### src/rtl/rst_wdt_ctrl_pkg.sv
// Shared FSM state encoding for the reset sequencer / run watchdog.
package rst_wdt_ctrl_pkg;

    localparam int STATE_W = 3;

    typedef enum logic [STATE_W-1:0] {
        ST_ASSERT  = 3'd0,
        ST_RELEASE = 3'd1,
        ST_RUN     = 3'd2,
        ST_TIMEOUT = 3'd3,
        ST_DONE    = 3'd4
    } state_e;

endpackage

### src/rtl/rst_wdt_ctrl_rst_sync.sv
// Reset synchronizer: asserts asynchronously, deasserts after SYNC_STAGES clock edges.
module rst_wdt_ctrl_rst_sync #(
    parameter int SYNC_STAGES = 2
) (
    input  logic clk_i,
    input  logic rst_ni,
    output logic rst_no
);

    logic [SYNC_STAGES-1:0] sync_q;

    always_ff @(posedge clk_i or negedge rst_ni) begin
        if (!rst_ni) begin
            sync_q <= '0;
        end else begin
            sync_q <= {sync_q[SYNC_STAGES-2:0], 1'b1};
        end
    end

    assign rst_no = sync_q[SYNC_STAGES-1];

endmodule

### src/rtl/rst_wdt_ctrl.sv
// Staggered reset sequencer with run watchdog and sticky timeout/done flags.
// Optional status counters (run_cycles, sw_rst_cnt) enabled by RST_WDT_STATUS_EN.
module rst_wdt_ctrl
    import rst_wdt_ctrl_pkg::*;
#(
    parameter int NUM_RST     = 2,
    parameter int SYNC_STAGES = 2,
    parameter int PULSE_W     = 3,
    parameter int STAGGER     = 4,
    parameter int TIMEOUT     = 50,
    parameter int CNT_W       = 16
) (
    input  logic               clk,
    input  logic               rst_n,
    input  logic               sw_rst_req,
    input  logic               kick,
    input  logic               done_in,
    output logic [NUM_RST-1:0] rst_n_out,
    output logic               running,
    output logic               timeout,
    output logic               done
`ifdef RST_WDT_STATUS_EN
    ,
    output logic [31:0]        run_cycles,
    output logic [7:0]         sw_rst_cnt
`endif
);

    localparam int              IDX_W    = $clog2(NUM_RST + 1);
    localparam logic [CNT_W-1:0] CNT_MAX  = '1;
    localparam logic [CNT_W-1:0] PULSE_LIM = CNT_W'(PULSE_W);
    localparam logic [CNT_W-1:0] STAG_LIM = CNT_W'(STAGGER);
    localparam logic [CNT_W-1:0] WDT_LIM  = CNT_W'((TIMEOUT > 0) ? TIMEOUT - 1 : 0);
    localparam bit              WDT_EN   = (TIMEOUT > 0);

    state_e             state_q, state_d;
    logic [CNT_W-1:0]   cnt_q, cnt_d, cnt_inc;
    logic [IDX_W-1:0]   idx_q, idx_d;
    logic [NUM_RST-1:0] rst_out_q, rst_out_d;
    logic               running_q, running_d;
    logic               timeout_q, timeout_d;
    logic               done_q, done_d;
    logic               rst_synced;

    rst_wdt_ctrl_rst_sync #(
        .SYNC_STAGES(SYNC_STAGES)
    ) u_rst_sync (
        .clk_i  (clk),
        .rst_ni (rst_n),
        .rst_no (rst_synced)
    );

    assign cnt_inc = (cnt_q == CNT_MAX) ? cnt_q : cnt_q + CNT_W'(1);

    // One shared counter: pulse length in ASSERT, channel spacing in RELEASE, idle cycles in RUN.
    // A software request counts its own cycle as the first low cycle of the new pulse.
    always_comb begin
        state_d   = state_q;
        cnt_d     = cnt_q;
        idx_d     = idx_q;
        rst_out_d = rst_out_q;
        running_d = running_q;
        timeout_d = timeout_q;
        done_d    = done_q;

        if (!rst_synced) begin
            state_d   = ST_ASSERT;
            cnt_d     = '0;
            idx_d     = '0;
            rst_out_d = '0;
            running_d = 1'b0;
            timeout_d = 1'b0;
            done_d    = 1'b0;
        end else if (sw_rst_req) begin
            state_d   = ST_ASSERT;
            cnt_d     = CNT_W'(1);
            idx_d     = '0;
            rst_out_d = '0;
            running_d = 1'b0;
            timeout_d = 1'b0;
            done_d    = 1'b0;
        end else begin
            case (state_q)
                ST_ASSERT: begin
                    if (cnt_q >= PULSE_LIM) begin
                        state_d      = ST_RELEASE;
                        rst_out_d[0] = 1'b1;
                        idx_d        = IDX_W'(1);
                        cnt_d        = CNT_W'(1);
                    end else begin
                        cnt_d = cnt_inc;
                    end
                end
                ST_RELEASE: begin
                    if (idx_q >= IDX_W'(NUM_RST)) begin
                        state_d   = ST_RUN;
                        running_d = 1'b1;
                        cnt_d     = '0;
                    end else if (cnt_q >= STAG_LIM) begin
                        for (int i = 0; i < NUM_RST; i++) begin
                            if (IDX_W'(i) == idx_q) begin
                                rst_out_d[i] = 1'b1;
                            end
                        end
                        idx_d = idx_q + IDX_W'(1);
                        cnt_d = CNT_W'(1);
                    end else begin
                        cnt_d = cnt_inc;
                    end
                end
                ST_RUN: begin
                    if (done_in) begin
                        state_d   = ST_DONE;
                        done_d    = 1'b1;
                        running_d = 1'b0;
                    end else if (kick) begin
                        cnt_d = '0;
                    end else if (WDT_EN && (cnt_q >= WDT_LIM)) begin
                        state_d   = ST_TIMEOUT;
                        timeout_d = 1'b1;
                        running_d = 1'b0;
                    end else if (WDT_EN) begin
                        cnt_d = cnt_inc;
                    end
                end
                default: begin
                end
            endcase
        end
    end

    always_ff @(posedge clk or negedge rst_n) begin
        if (!rst_n) begin
            state_q   <= ST_ASSERT;
            cnt_q     <= '0;
            idx_q     <= '0;
            rst_out_q <= '0;
            running_q <= 1'b0;
            timeout_q <= 1'b0;
            done_q    <= 1'b0;
        end else begin
            state_q   <= state_d;
            cnt_q     <= cnt_d;
            idx_q     <= idx_d;
            rst_out_q <= rst_out_d;
            running_q <= running_d;
            timeout_q <= timeout_d;
            done_q    <= done_d;
        end
    end

    assign rst_n_out = rst_out_q;
    assign running   = running_q;
    assign timeout   = timeout_q;
    assign done      = done_q;

`ifdef RST_WDT_STATUS_EN
    logic [31:0] run_cycles_q, run_cycles_d;
    logic [7:0]  sw_rst_cnt_q, sw_rst_cnt_d;

    // The request counter survives software resets; only the pad reset clears it.
    always_comb begin
        run_cycles_d = run_cycles_q;
        sw_rst_cnt_d = sw_rst_cnt_q;
        if (rst_synced && sw_rst_req) begin
            run_cycles_d = '0;
            if (sw_rst_cnt_q != 8'hFF) begin
                sw_rst_cnt_d = sw_rst_cnt_q + 8'd1;
            end
        end else if ((state_q == ST_RUN) && (run_cycles_q != 32'hFFFF_FFFF)) begin
            run_cycles_d = run_cycles_q + 32'd1;
        end
    end

    always_ff @(posedge clk or negedge rst_n) begin
        if (!rst_n) begin
            run_cycles_q <= '0;
            sw_rst_cnt_q <= '0;
        end else begin
            run_cycles_q <= run_cycles_d;
            sw_rst_cnt_q <= sw_rst_cnt_d;
        end
    end

    assign run_cycles = run_cycles_q;
    assign sw_rst_cnt = sw_rst_cnt_q;
`endif

endmodule

### config.mk
export PLATFORM = asap7
export DESIGN_NAME = rst_wdt_ctrl
export DESIGN_NICKNAME = d
export VERILOG_FILES = /design/src/rtl/rst_wdt_ctrl_pkg.sv /design/src/rtl/rst_wdt_ctrl_rst_sync.sv /design/src/rtl/rst_wdt_ctrl.sv
export SDC_FILE = /design/constraint.sdc
export NUM_CORES = 1
export LEC_CHECK = 0
export ABC_AREA = 1
export BUFFER_PORTS_ARGS = -buffer_cell BUFx2_ASAP7_75t_R
export CAP_MARGIN = 10
export CORE_MARGIN = 1.2
export CORE_UTILIZATION = 62
export CORNER = TC
export CTS_CLUSTER_DIAMETER = 5
export DETAILED_ROUTE_END_ITERATION = 8
export MAX_ROUTING_LAYER = M5
export PLACE_DENSITY = 0.82
export SYNTH_ARGS = -nofsm -noshare
export SYNTH_HDL_FRONTEND = slang
export SYNTH_HIERARCHICAL = 1
export SYNTH_MINIMUM_KEEP_SIZE = 0
export SYNTH_SLANG_ARGS = --single-unit
### constraint.sdc
# times in ps, capacitances in fF
create_clock -name clk -period 655 [get_ports clk]
set_input_delay 131 -clock clk [delete_from_list [all_inputs] [get_ports clk]]
set_output_delay 131 -clock clk [all_outputs]
set_load 1 [all_outputs]
==> results of run 1 <==
[registers in the layout, summed over array words and instances (netlist names)]
signal,count
done,1
idx_q,2
state_q,3
timeout,1
cnt_q,16
rst_n_out,2
u_rst_sync/sync_q,2
running,1
[cells in the mapped netlist]
cell type,number
NAND2x1,29
DFFASRHQNx1,28
INVx1,24
NOR2x1,20
NOR2x2,17
AOI21x1,15
OAI21x1,12
NAND2x2,11
AND2x2,7
NOR3x1,6
AO21x1,5
INVx3,4
OA21x2,4
AND3x1,2
INVx2,2
NAND3x1,2
TIEHIx1,2
AO21x2,1
AO31x2,1
AO32x1,1
BUFx12f,1
INVx4,1
INVx6,1
NAND3x2,1
OR2x2,1
XOR2x2,1
[worst max path at each step]
stage,from,endpoint,slack (ps),cells after the start
5_1_grt,state_q[2],cnt_q[0],312,7
2_1_floorplan,sw_rst_req,cnt_q[3],337,9
3_5_place_dp,sw_rst_req,cnt_q[0],268,9
3_3_place_gp,sw_rst_req,cnt_q[0],271,9
4_1_cts,state_q[2],cnt_q[0],326,7
6_report,state_q[2],cnt_q[0],326,7
[stage by stage]
stage	cells	util, %	setup WS (ps)	area (sq um)
after floorplan	226	-	337	29.2
after global placement	282	72.1	271	31.0
after detailed placement	282	72.1	268	31.0
after CTS	286	72.8	326	31.3
after global routing	286	72.8	312	31.3
final	286	72.8	326	31.3
[report_power, final]
| part | internal [mW] | switching (mW) |
|---|---|---|
| sequential | 0.0382 | 0.00633 |
| combinational | 0.0247 | 0.0473 |
| clock | 0.00546 | 0.0154 |
| total | 0.0684 | 0.0690 |
[cell families after synthesis]
family,after synthesis
simple gates,96
compound gates,39
buf+inv,33
flops,28
other cells,2
xor+xnor,1
[placed cells by master, fill, tap and decap left out, types with 2 or more instances in the layout]
| master | n |
|---|---|
| NAND2x1 | 29 |
| TIEHIx1 | 29 |
| DFFASRHQNx1 | 28 |
| INVx1 | 24 |
| NOR2x1 | 20 |
| NOR2x2 | 17 |
| AOI21x1 | 15 |
| OAI21x1 | 12 |
| BUFx2 | 12 |
| NAND2x2 | 11 |
| AND2x2 | 7 |
| NOR3x1 | 6 |
| INVx3 | 5 |
| AO21x1 | 5 |
| OA21x2 | 4 |
| INVx2 | 2 |
| NAND3x1 | 2 |
| AND3x1 | 2 |
[layer usage]
metal  up-vias  global-route usage, %  wire (um)
M7           -                      -          0
M6           0                      -          0
M5           0                   1.19          5
M4           6                   1.33         28
M3          64                   11.8        180
M2         882                   16.0        171
M1         662                      -          -
[area by class of cell]
cell class                 count  area share [%]
sequential                    28            33.9
tie                           29            4.05
multi-input combinational    136            49.3
inverter                      32            5.31
tap                           48            4.47
clock inverter                 1           0.233
clock buffer                   3           0.698
timing repair buffer           9            2.09
[critical path: stages, from the launching register on]
cell	delay [ps]
DFFASRHQNx1	91
NAND2x2	27
NOR2x2	30
NAND3x2	34
NAND2x2	23
NOR2x2	59
NAND2x1	22
OAI21x1	17
==> metrics, run 1 <==
Total Power 137 uW; first-pass GRT wire length around 710 um; post-DR wirelength/cell around 1.3 um; Least-Margin Pin Slew roughly 130 ps; Worst Setup Path Type register to register; maximum vdd drop 1.09 mV; Yosys Warn Count 33; number of CTS-inserted buffers 3; Initial Util between 60% and 70%; Clock Path Buffers 2; Worst Path Arrival ~360 ps; reg2reg end cnt_q[0]; setup TNS 0 ps; crit-path max FO 13; CTS tree done; Setup violations, final 0; Fill cells about 240; hold path depth 1; Routability Congestion ~0.57; #FFs+latches synth 28; complex-gate fraction of the synthesized area roughly 16%; Sinks on Clock Net 28; DRT Pass-1 Iters 2; worst hold slack around 46 ps; DR vias/cell about 5.6; die width approximately 9 um; row count 24; Iter 0 DRT Violations 27; P per Cell Area 4390 nW/um^2; total congestion overflow 0; Final Hold Fails 0; adder-cell share of the synthesized area 0%; Clk Latency, worst-skew pair ~53 ps; fmax 3040 MHz; area of the core roughly 43 sq um; Register Area between 10 and 15 sq um; combinational family with the most area after synthesis simple AND/OR/NAND/NOR gates; Clk pin slew, worst setup/hold paths around 47 ps; input/output buffers 9; Synth area leader DFFASRHQNx1; Hold Path Origin u_rst_sync/sync_q[0]; Simple-Gate Fraction of Synth Area between 30% and 40%; ANT cells 0; class of the worst hold path register to register; Critical Path RT roughly 690 ps; post_cts resized 0; fin nets between 200 and 250; Post-CTS Setup Repair Bufs 0; largest net degree at the start of global routing 29; share of post-route cells with drive strength above 1 between 20% and 30%; DRC Markers 0; Yosys top cell area share between 30% and 40%; status complete, no violations; DR vias 1614; period utilization roughly half; Clock Tree Root BUFx2; IO Pins 10; clk_skew around 5.3 ps; Cells after Synth around 200; Critical Path Sink Type register; Die Y roughly 9.1 um; sequential fraction of the synthesis area around 38%; max-slew violation count 0; H-tree depth 1; number of global-route vias before repair roughly 1500; FF-to-FF Start state_q[2]; syn avg cell area 0.141 sq um; Hold Path End u_rst_sync/sync_q[1]; Max-Cap Viols 0; Reg2Reg Setup Slack between 300 and 400 ps; Tot GR Track Use 8.12%; Rel. slew slack just over 60%; die footprint 83.3 sq um; post-synthesis xor/xnor area fraction less than 1%; Tmin final approximately 330 ps; post-synthesis cell type count 26; FF-to-FF path depth 7; synth top area cells DFFASRHQNx1 38%, NAND2x1 9.0%, NOR2x2 8.8%, NOR2x1 6.2%, AOI21x1 6.2%; multi-input logic area between 15 and 20 sq um; critical path launch point type register; dpl hpwl 318 um; cts hold-fix bufs 0; Post-DRT Antenna Nets 0; Syn-to-layout area delta 11.6%; Leakage 20.6 nW; final WL around 390 um; synthesized cell area 28.1 sq um; RSZ-0062 raised after global routing no
(Power assumes the default switching activity.)
==> run 2: changes to the inputs <==
CORE_UTILIZATION = 55   (was 62)
PLACE_DENSITY = 0.77   (was 0.82)
clock period = 295 ps   (was 655 ps; I/O delays follow)
==> run 2 against run 1 <==
Against the previous run:
- die area is 9.3% higher
- global-route usage is 0.069 points higher
- fmax is 16% higher
- wire length is 11% higher
- via count is 9.0% higher
- critical endpoint is now cnt_q[10]
- largest power group unchanged
==> metrics, run 2 (same netlist as run 1, synthesis figures left out) <==
largest net degree at the start of global routing 29 (unchanged); Fill cells 246 (was 241); Initial Util 58.7% (was 65.2%); NetSw 158 uW (was 69.0 uW); fmax 3520 MHz (was 3040 MHz); DR vias 1760 (was 1614); Total Power 323 uW (was 137 uW); H-tree depth 1 (unchanged); clk_skew 6.63 ps (was 5.29 ps); max reg flops 16 (unchanged); share of post-route cells with drive strength above 1 33.3% (was 27.3%); Sinks on Clock Net 28 (unchanged); setup TNS 0 ps (unchanged); input/output buffers 9 (unchanged); crit-path max FO 10 (was 13); fin nets 267 (was 244); worst hold slack 16.5 ps (was 46.4 ps); Tmin final 284 ps (was 329 ps); die footprint 91.0 sq um (was 83.3 sq um); Pint 165 uW (was 68.4 uW); row count 25 (was 24); number of CTS-inserted buffers 3 (unchanged); dpl ws 10.0 ps (was 268 ps); Max-Cap Viols 0 (unchanged); FF-to-FF Start state_q[2] (unchanged); post-DR wirelength/cell 1.37 um (was 1.35 um); IO Pins 10 (unchanged); DRT Pass-1 Iters 3 (was 2); dpl hpwl 344 um (was 318 um); Syn-to-layout area delta 19.2% (was 11.6%); Crit. Startpoint state_q[2] (unchanged); class of the worst hold path primary input to asynchronous set/reset pin (was register to register); maximum vdd drop 2.79 mV (was 1.09 mV); FF-to-FF path depth 8 (was 7); DR vias/cell 5.66 (was 5.64); Gate power share 55.5% (was 52.4%); Clock Tree Root BUFx2 (unchanged); Post-DRT Antenna Nets 0 (unchanged); reg2reg end cnt_q[10] (was cnt_q[0]); Clk pin slew, worst setup/hold paths 47 ps (about the same); Final Hold Fails 0 (unchanged); Worst Path Arrival 321 ps (was 364 ps); Iter 0 DRT Violations 23 (was 27); Critical Path RT 332 ps (was 689 ps); Leakage 25.0 nW (was 20.6 nW); CTS tree done (unchanged); ANT cells 0 (unchanged); Tot GR Track Use 8.19% (was 8.12%); area of the core 47.7 sq um (was 43.0 sq um); critical path launch point type register (unchanged); cts hold-fix bufs 0 (unchanged); most frequent cells in the layout 29 x NAND2x1, 29 x TIEHIx1, 28 x DFFASRHQNx1 (unchanged); Routability Congestion 0.613 (was 0.574); status complete, no violations (unchanged); Worst Setup Path Type register to register (unchanged); Die Y 9.54 um (was 9.13 um); Rel. slew slack 62.5% (was 60.6%); Least-Margin Pin Slew 120 ps (was 126 ps); first-pass GRT wire length 741 um (was 707 um); Clk Latency, worst-skew pair 53 ps (about the same); Setup violations, final 0 (unchanged); P per Cell Area 9650 nW/um^2 (was 4390 nW/um^2); period utilization 96.3% (was 50.3%); Clock Path Buffers 2 (unchanged); switching share of power 49.0% (was 50.2%); CP Capture Point cnt_q[10] (was cnt_q[0]); total congestion overflow 0 (unchanged); final cell count without fillers 311 (was 286); Inst Count DP 300 (was 282); Biggest register cnt_q (unchanged); number of global-route vias before repair 1684 (was 1549); Critical Path Sink Type register (unchanged); final WL 426 um (was 385 um); die width 9.54 um (was 9.13 um); Clock Power Share 14.4% (was 15.2%); largest registers cnt_q (16), state_q (3) (unchanged); final worst slack 10.8 ps (was 326 ps); max-slew violation count 0 (unchanged); register share of total power 30.1% (was 32.4%); DRC Markers 0 (unchanged); Reg2Reg Setup Slack 11 ps (was 326 ps)
[run 2: cell types whose count changed in the layout (fill, tap and decap cells not counted), sizes merged]
cell,previous run,this run
BUF,12,34
NOR2,37,38
[run 2: worst min path at each step]
stage / start / endpoint / slack, ps / cells after the start
floorplan: rst_n / cnt_q[0] / 38 / 0
global placement: u_rst_sync/sync_q[0] / u_rst_sync/sync_q[1] / 52 / 1
detailed placement: u_rst_sync/sync_q[0] / u_rst_sync/sync_q[1] / 53 / 1
CTS: rst_n / u_rst_sync/sync_q[0] / 18 / 1
global route: rst_n / u_rst_sync/sync_q[0] / 18 / 1
finish: rst_n / rst_n_out[1] / 17 / 1
[run 2: timing repair]
item	CTS	global route
gates resized for setup	0	0
setup buffers	0	6
endpoints found under the setup margin	0	7
[run 2: area by class of cell]
type / instances / area (sq um) / area share, %
multi-input cells: 137 / 15.5 / 46.4
flip-flops and latches: 28 / 10.6 / 31.7
repair buffers: 31 / 2.64 / 7.89
inverters: 32 / 1.66 / 4.97
well taps: 50 / 1.46 / 4.36
tie cells: 29 / 1.27 / 3.79
clock buffers: 3 / 0.219 / 0.654
clock inverters: 1 / 0.0729 / 0.218
[run 2: power groups by stage]
stage	sequential, mW	combinational, mW	clock [mW]
after floorplan	0.100	0.146	0
after global placement	0.101	0.165	0
after detailed placement	0.101	0.166	0
after CTS	0.0979	0.166	0.0474
after global routing	0.0980	0.190	0.0505
final	0.0972	0.179	0.0464
[run 2: metal layers]
metal | vias up | track usage, % | routed length, um
M1 | 710 | - | -
M2 | 978 | 15.5 | 173
M3 | 61 | 12.4 | 215
M4 | 11 | 1.14 | 27
M5 | 0 | 1.52 | 9
M6 | 0 | - | 0
M7 | - | - | 0
[run 2: worst max-delay path: stages (launching register included)]
cell	delay (ps)
DFFASRHQNx1	91
NAND2x2	26
INVx1	16
NOR2x1	20
NAND2x1	18
NAND2x2	22
NOR2x2	23
BUFx6f	33
NOR2x2	13
[run 2: per-stage QoR]
step / utilization [%] / area [sq um]
final: 70.0 / 33.4
after global routing: 70.0 / 33.4
after CTS: 68.8 / 32.8
after detailed placement: 68.2 / 32.5
after global placement: 68.2 / 32.5
after floorplan: - / 29.2
==> run 3: changes to the inputs <==
PLACE_DENSITY = 0.78   (was 0.77)
SYNTH_HIERARCHICAL = not set   (was 1)
SYNTH_MINIMUM_KEEP_SIZE = not set   (was 0)
==> run 3 against run 2 <==
Against the previous run:
- synthesized area shrank 9.4%
- flip-flop and latch count is the same
- final area shrank 9.9%
- utilization shrank 1.1 points
- largest cell class unchanged
- cell count shrank 6.4%
- die area shrank 7.1%
- largest power group is now sequential cells
- register-to-register slack is essentially flat
- synthesized cell count shrank 5.0%
- total power shrank 43%
- critical path type unchanged
- sequential power shrank 20%
==> metrics, run 3 <==
Routability Congestion 0.583 (was 0.613); Setup violations, final 0 (unchanged); fin nets 250 (was 267); Post-DRT Antenna Nets 0 (unchanged); Syn-to-layout area delta 18.6% (was 19.2%); most frequent cells in the layout 35 x NAND2x1, 32 x NOR2x1, 29 x INVx1, 29 x TIEHIx1, 28 x DFFASRHQNx1 (was 29 x NAND2x1, 29 x TIEHIx1, 28 x DFFASRHQNx1); DR vias 1593 (was 1760); FF-to-FF path depth 8 (unchanged); Inst Count DP 280 (was 300); Tmin final 284 ps (about the same); crit-path max FO 8 (was 10); register share of total power 42.4% (was 30.1%); Die Y 9.20 um (was 9.54 um); ANT cells 0 (unchanged); total congestion overflow 0 (unchanged); largest net degree at the start of global routing 29 (unchanged); clk_skew 4.80 ps (was 6.63 ps); final cell count without fillers 291 (was 311); sequential fraction of the synthesis area 41.8% (was 37.8%); critical path launch point type register (unchanged); Clock Path Buffers 2 (unchanged); DRC Markers 0 (unchanged); number of global-route vias before repair 1499 (was 1684); FF-to-FF Start state_q[0] (was state_q[2]); post-synthesis cell type count 22 (was 26); switching share of power 41.5% (was 49.0%); Initial Util 58.1% (was 58.7%); cts hold-fix bufs 0 (unchanged); Clk Latency, worst-skew pair 51 ps (was 53 ps); RSZ-0062 raised after global routing no; number of CTS-inserted buffers 3 (unchanged); Clock Power Share 23.3% (was 14.4%); P per Cell Area 6060 nW/um^2 (was 9650 nW/um^2); Biggest register cnt_q (unchanged); input/output buffers 9 (unchanged); Tot GR Track Use 7.26% (was 8.19%); status complete, no violations (unchanged); synthesized cell area 25.4 sq um (was 28.1 sq um); Gate power share 34.2% (was 55.5%); period utilization 96.1% (was 96.3%); Least-Margin Pin Slew 128 ps (was 120 ps); DRT Pass-1 Iters 2 (was 3); fmax 3530 MHz (was 3520 MHz); max reg flops 16 (unchanged); max-slew violation count 0 (unchanged); Critical Path RT 329 ps (was 332 ps); Iter 0 DRT Violations 28 (was 23); H-tree depth 1 (unchanged); Synth area leader DFFASRHQNx1 (unchanged); first-pass GRT wire length 637 um (was 741 um); die footprint 84.6 sq um (was 91.0 sq um); Max-Cap Viols 0 (unchanged); Clk pin slew, worst setup/hold paths 45 ps (was 47 ps); Pint 107 uW (was 165 uW); dpl hpwl 289 um (was 344 um); maximum vdd drop 1.88 mV (was 2.79 mV); CTS tree done (unchanged); synth top area cells DFFASRHQNx1 42%, NAND2x1 12%, NOR2x1 11%, AOI21x1 7.3%, OAI21x1 6.4% (was DFFASRHQNx1 38%, NAND2x1 9.0%, NOR2x2 8.8%, NOR2x1 6.2%, AOI21x1 6.2%); commonest non-fill, non-tap cell in the layout NAND2x1; ys flop type DFFASRHQNx1 (unchanged); die width 9.20 um (was 9.54 um); largest registers cnt_q (16), state_q (3) (unchanged); ys async rst share 100% (unchanged); commonest cells in the netlist 36 x NAND2x1, 32 x NOR2x1, 29 x INVx1, 28 x DFFASRHQNx1, 16 x AOI21x1 (was 29 x NAND2x1, 28 x DFFASRHQNx1, 24 x INVx1, 20 x NOR2x1, 17 x NOR2x2); Clock Tree Root BUFx2 (unchanged); setup TNS 0 ps (unchanged); Worst Setup Path Type register to register (unchanged); Leakage 21.7 nW (was 25.0 nW); Yosys Warn Count 1 (was 33); Sinks on Clock Net 28 (unchanged); class of the worst hold path primary input to asynchronous set/reset pin (unchanged); #FFs+latches synth 28 (unchanged); Final Hold Fails 0 (unchanged); area of the core 43.7 sq um (was 47.7 sq um); Critical Path Sink Type register (unchanged); reg2reg end cnt_q[5] (was cnt_q[10]); Cells after Synth 189 (was 199); share of post-route cells with drive strength above 1 21.4% (was 33.3%); post-DR wirelength/cell 1.26 um (was 1.37 um); final WL 368 um (was 426 um); Yosys top cell area share 41.8% (was 37.8%); Rel. slew slack 59.9% (was 62.5%); count leader, synth NAND2x1 (unchanged); Fill cells 248 (was 246); Worst Path Arrival 317 ps (was 321 ps); Reg2Reg Setup Slack 11 ps (about the same); NetSw 75.8 uW (was 158 uW); DR vias/cell 5.47 (was 5.66); syn avg cell area 0.134 sq um (was 0.141 sq um); row count 24 (was 25); IO Pins 10 (unchanged)
## run 3: power by group through the flow
stage | Clock (mW) | Sequential (mW) | Combinational (mW)
2_1_floorplan | 0 | 0.0798 | 0.0514
3_3_place_gp | 0 | 0.0801 | 0.0592
3_5_place_dp | 0 | 0.0802 | 0.0594
4_1_cts | 0.0434 | 0.0775 | 0.0596
5_1_grt | 0.0461 | 0.0778 | 0.0666
6_report | 0.0426 | 0.0775 | 0.0625
## run 3: cell families after synthesis
kind of cell    Yosys count  synth area share (%)
simple gates             88                  32.7
compound gates           37                  17.2
buf+inv                  33                  6.94
flops                    28                  41.8
xor+xnor                  2                  1.26
other cells               1                 0.172
## run 3: final cells by class
cell class,count,area [sq um],share of cell area (%)
tap,48,1.40,4.64
timing repair buffer,26,2.26,7.50
tie,29,1.27,4.21
multi-input combinational,127,13.0,43.3
sequential,28,10.6,35.2
inverter,30,1.33,4.40
clock buffer,3,0.219,0.726
## run 3: what timing repair did
item                       4_1_cts  5_1_grt
setup buffers                    0        8
setup endpoints to repair        0       14
gates resized for setup          0        2
## run 3: layer usage
metal	share of wire, %	GRT usage [%]	wire, um	vias to the layer above
M1	-	-	-	660
M2	45	14.2	167	876
M3	47	10.5	173	50
M4	4.9	1.09	18	7
M5	1.9	1.37	7	0
M6	0	-	0	0
M7	0	-	0	-
## run 3: critical path: stages, from the launching register on
cell and delay [ps]:
DFFASRHQNx1 80, INVx2 16, AND3x1 38, BUFx6f 27, AND2x2 23, AOI21x1 11
AOI21x1 32, NOR2x1 21, AOI21x1 15
## run 3: stage by stage
stage | util (%) | hold WS [ps] | setup slack, ps | area [sq um] | power (mW)
2_1_floorplan | - | 37.8 | 32.2 | 26.6 | 0.131
3_3_place_gp | 66.5 | 47.7 | 10.5 | 29.1 | 0.139
3_5_place_dp | 66.5 | 48.6 | 6.34 | 29.1 | 0.140
4_1_cts | 67.0 | 21.2 | 0.941 | 29.3 | 0.180
5_1_grt | 68.9 | 22.2 | 1.62 | 30.1 | 0.190
6_report | 68.9 | 16.4 | 11.4 | 30.1 | 0.183
## run 3: how the worst max path moves through the flow
stage,start,end
after detailed placement,cnt_q[15],cnt_q[15]
after global routing,state_q[0],cnt_q[5]
after floorplan,state_q[2],cnt_q[0]
final,state_q[0],cnt_q[5]
after global placement,state_q[0],state_q[0]
after CTS,cnt_q[15],cnt_q[12]
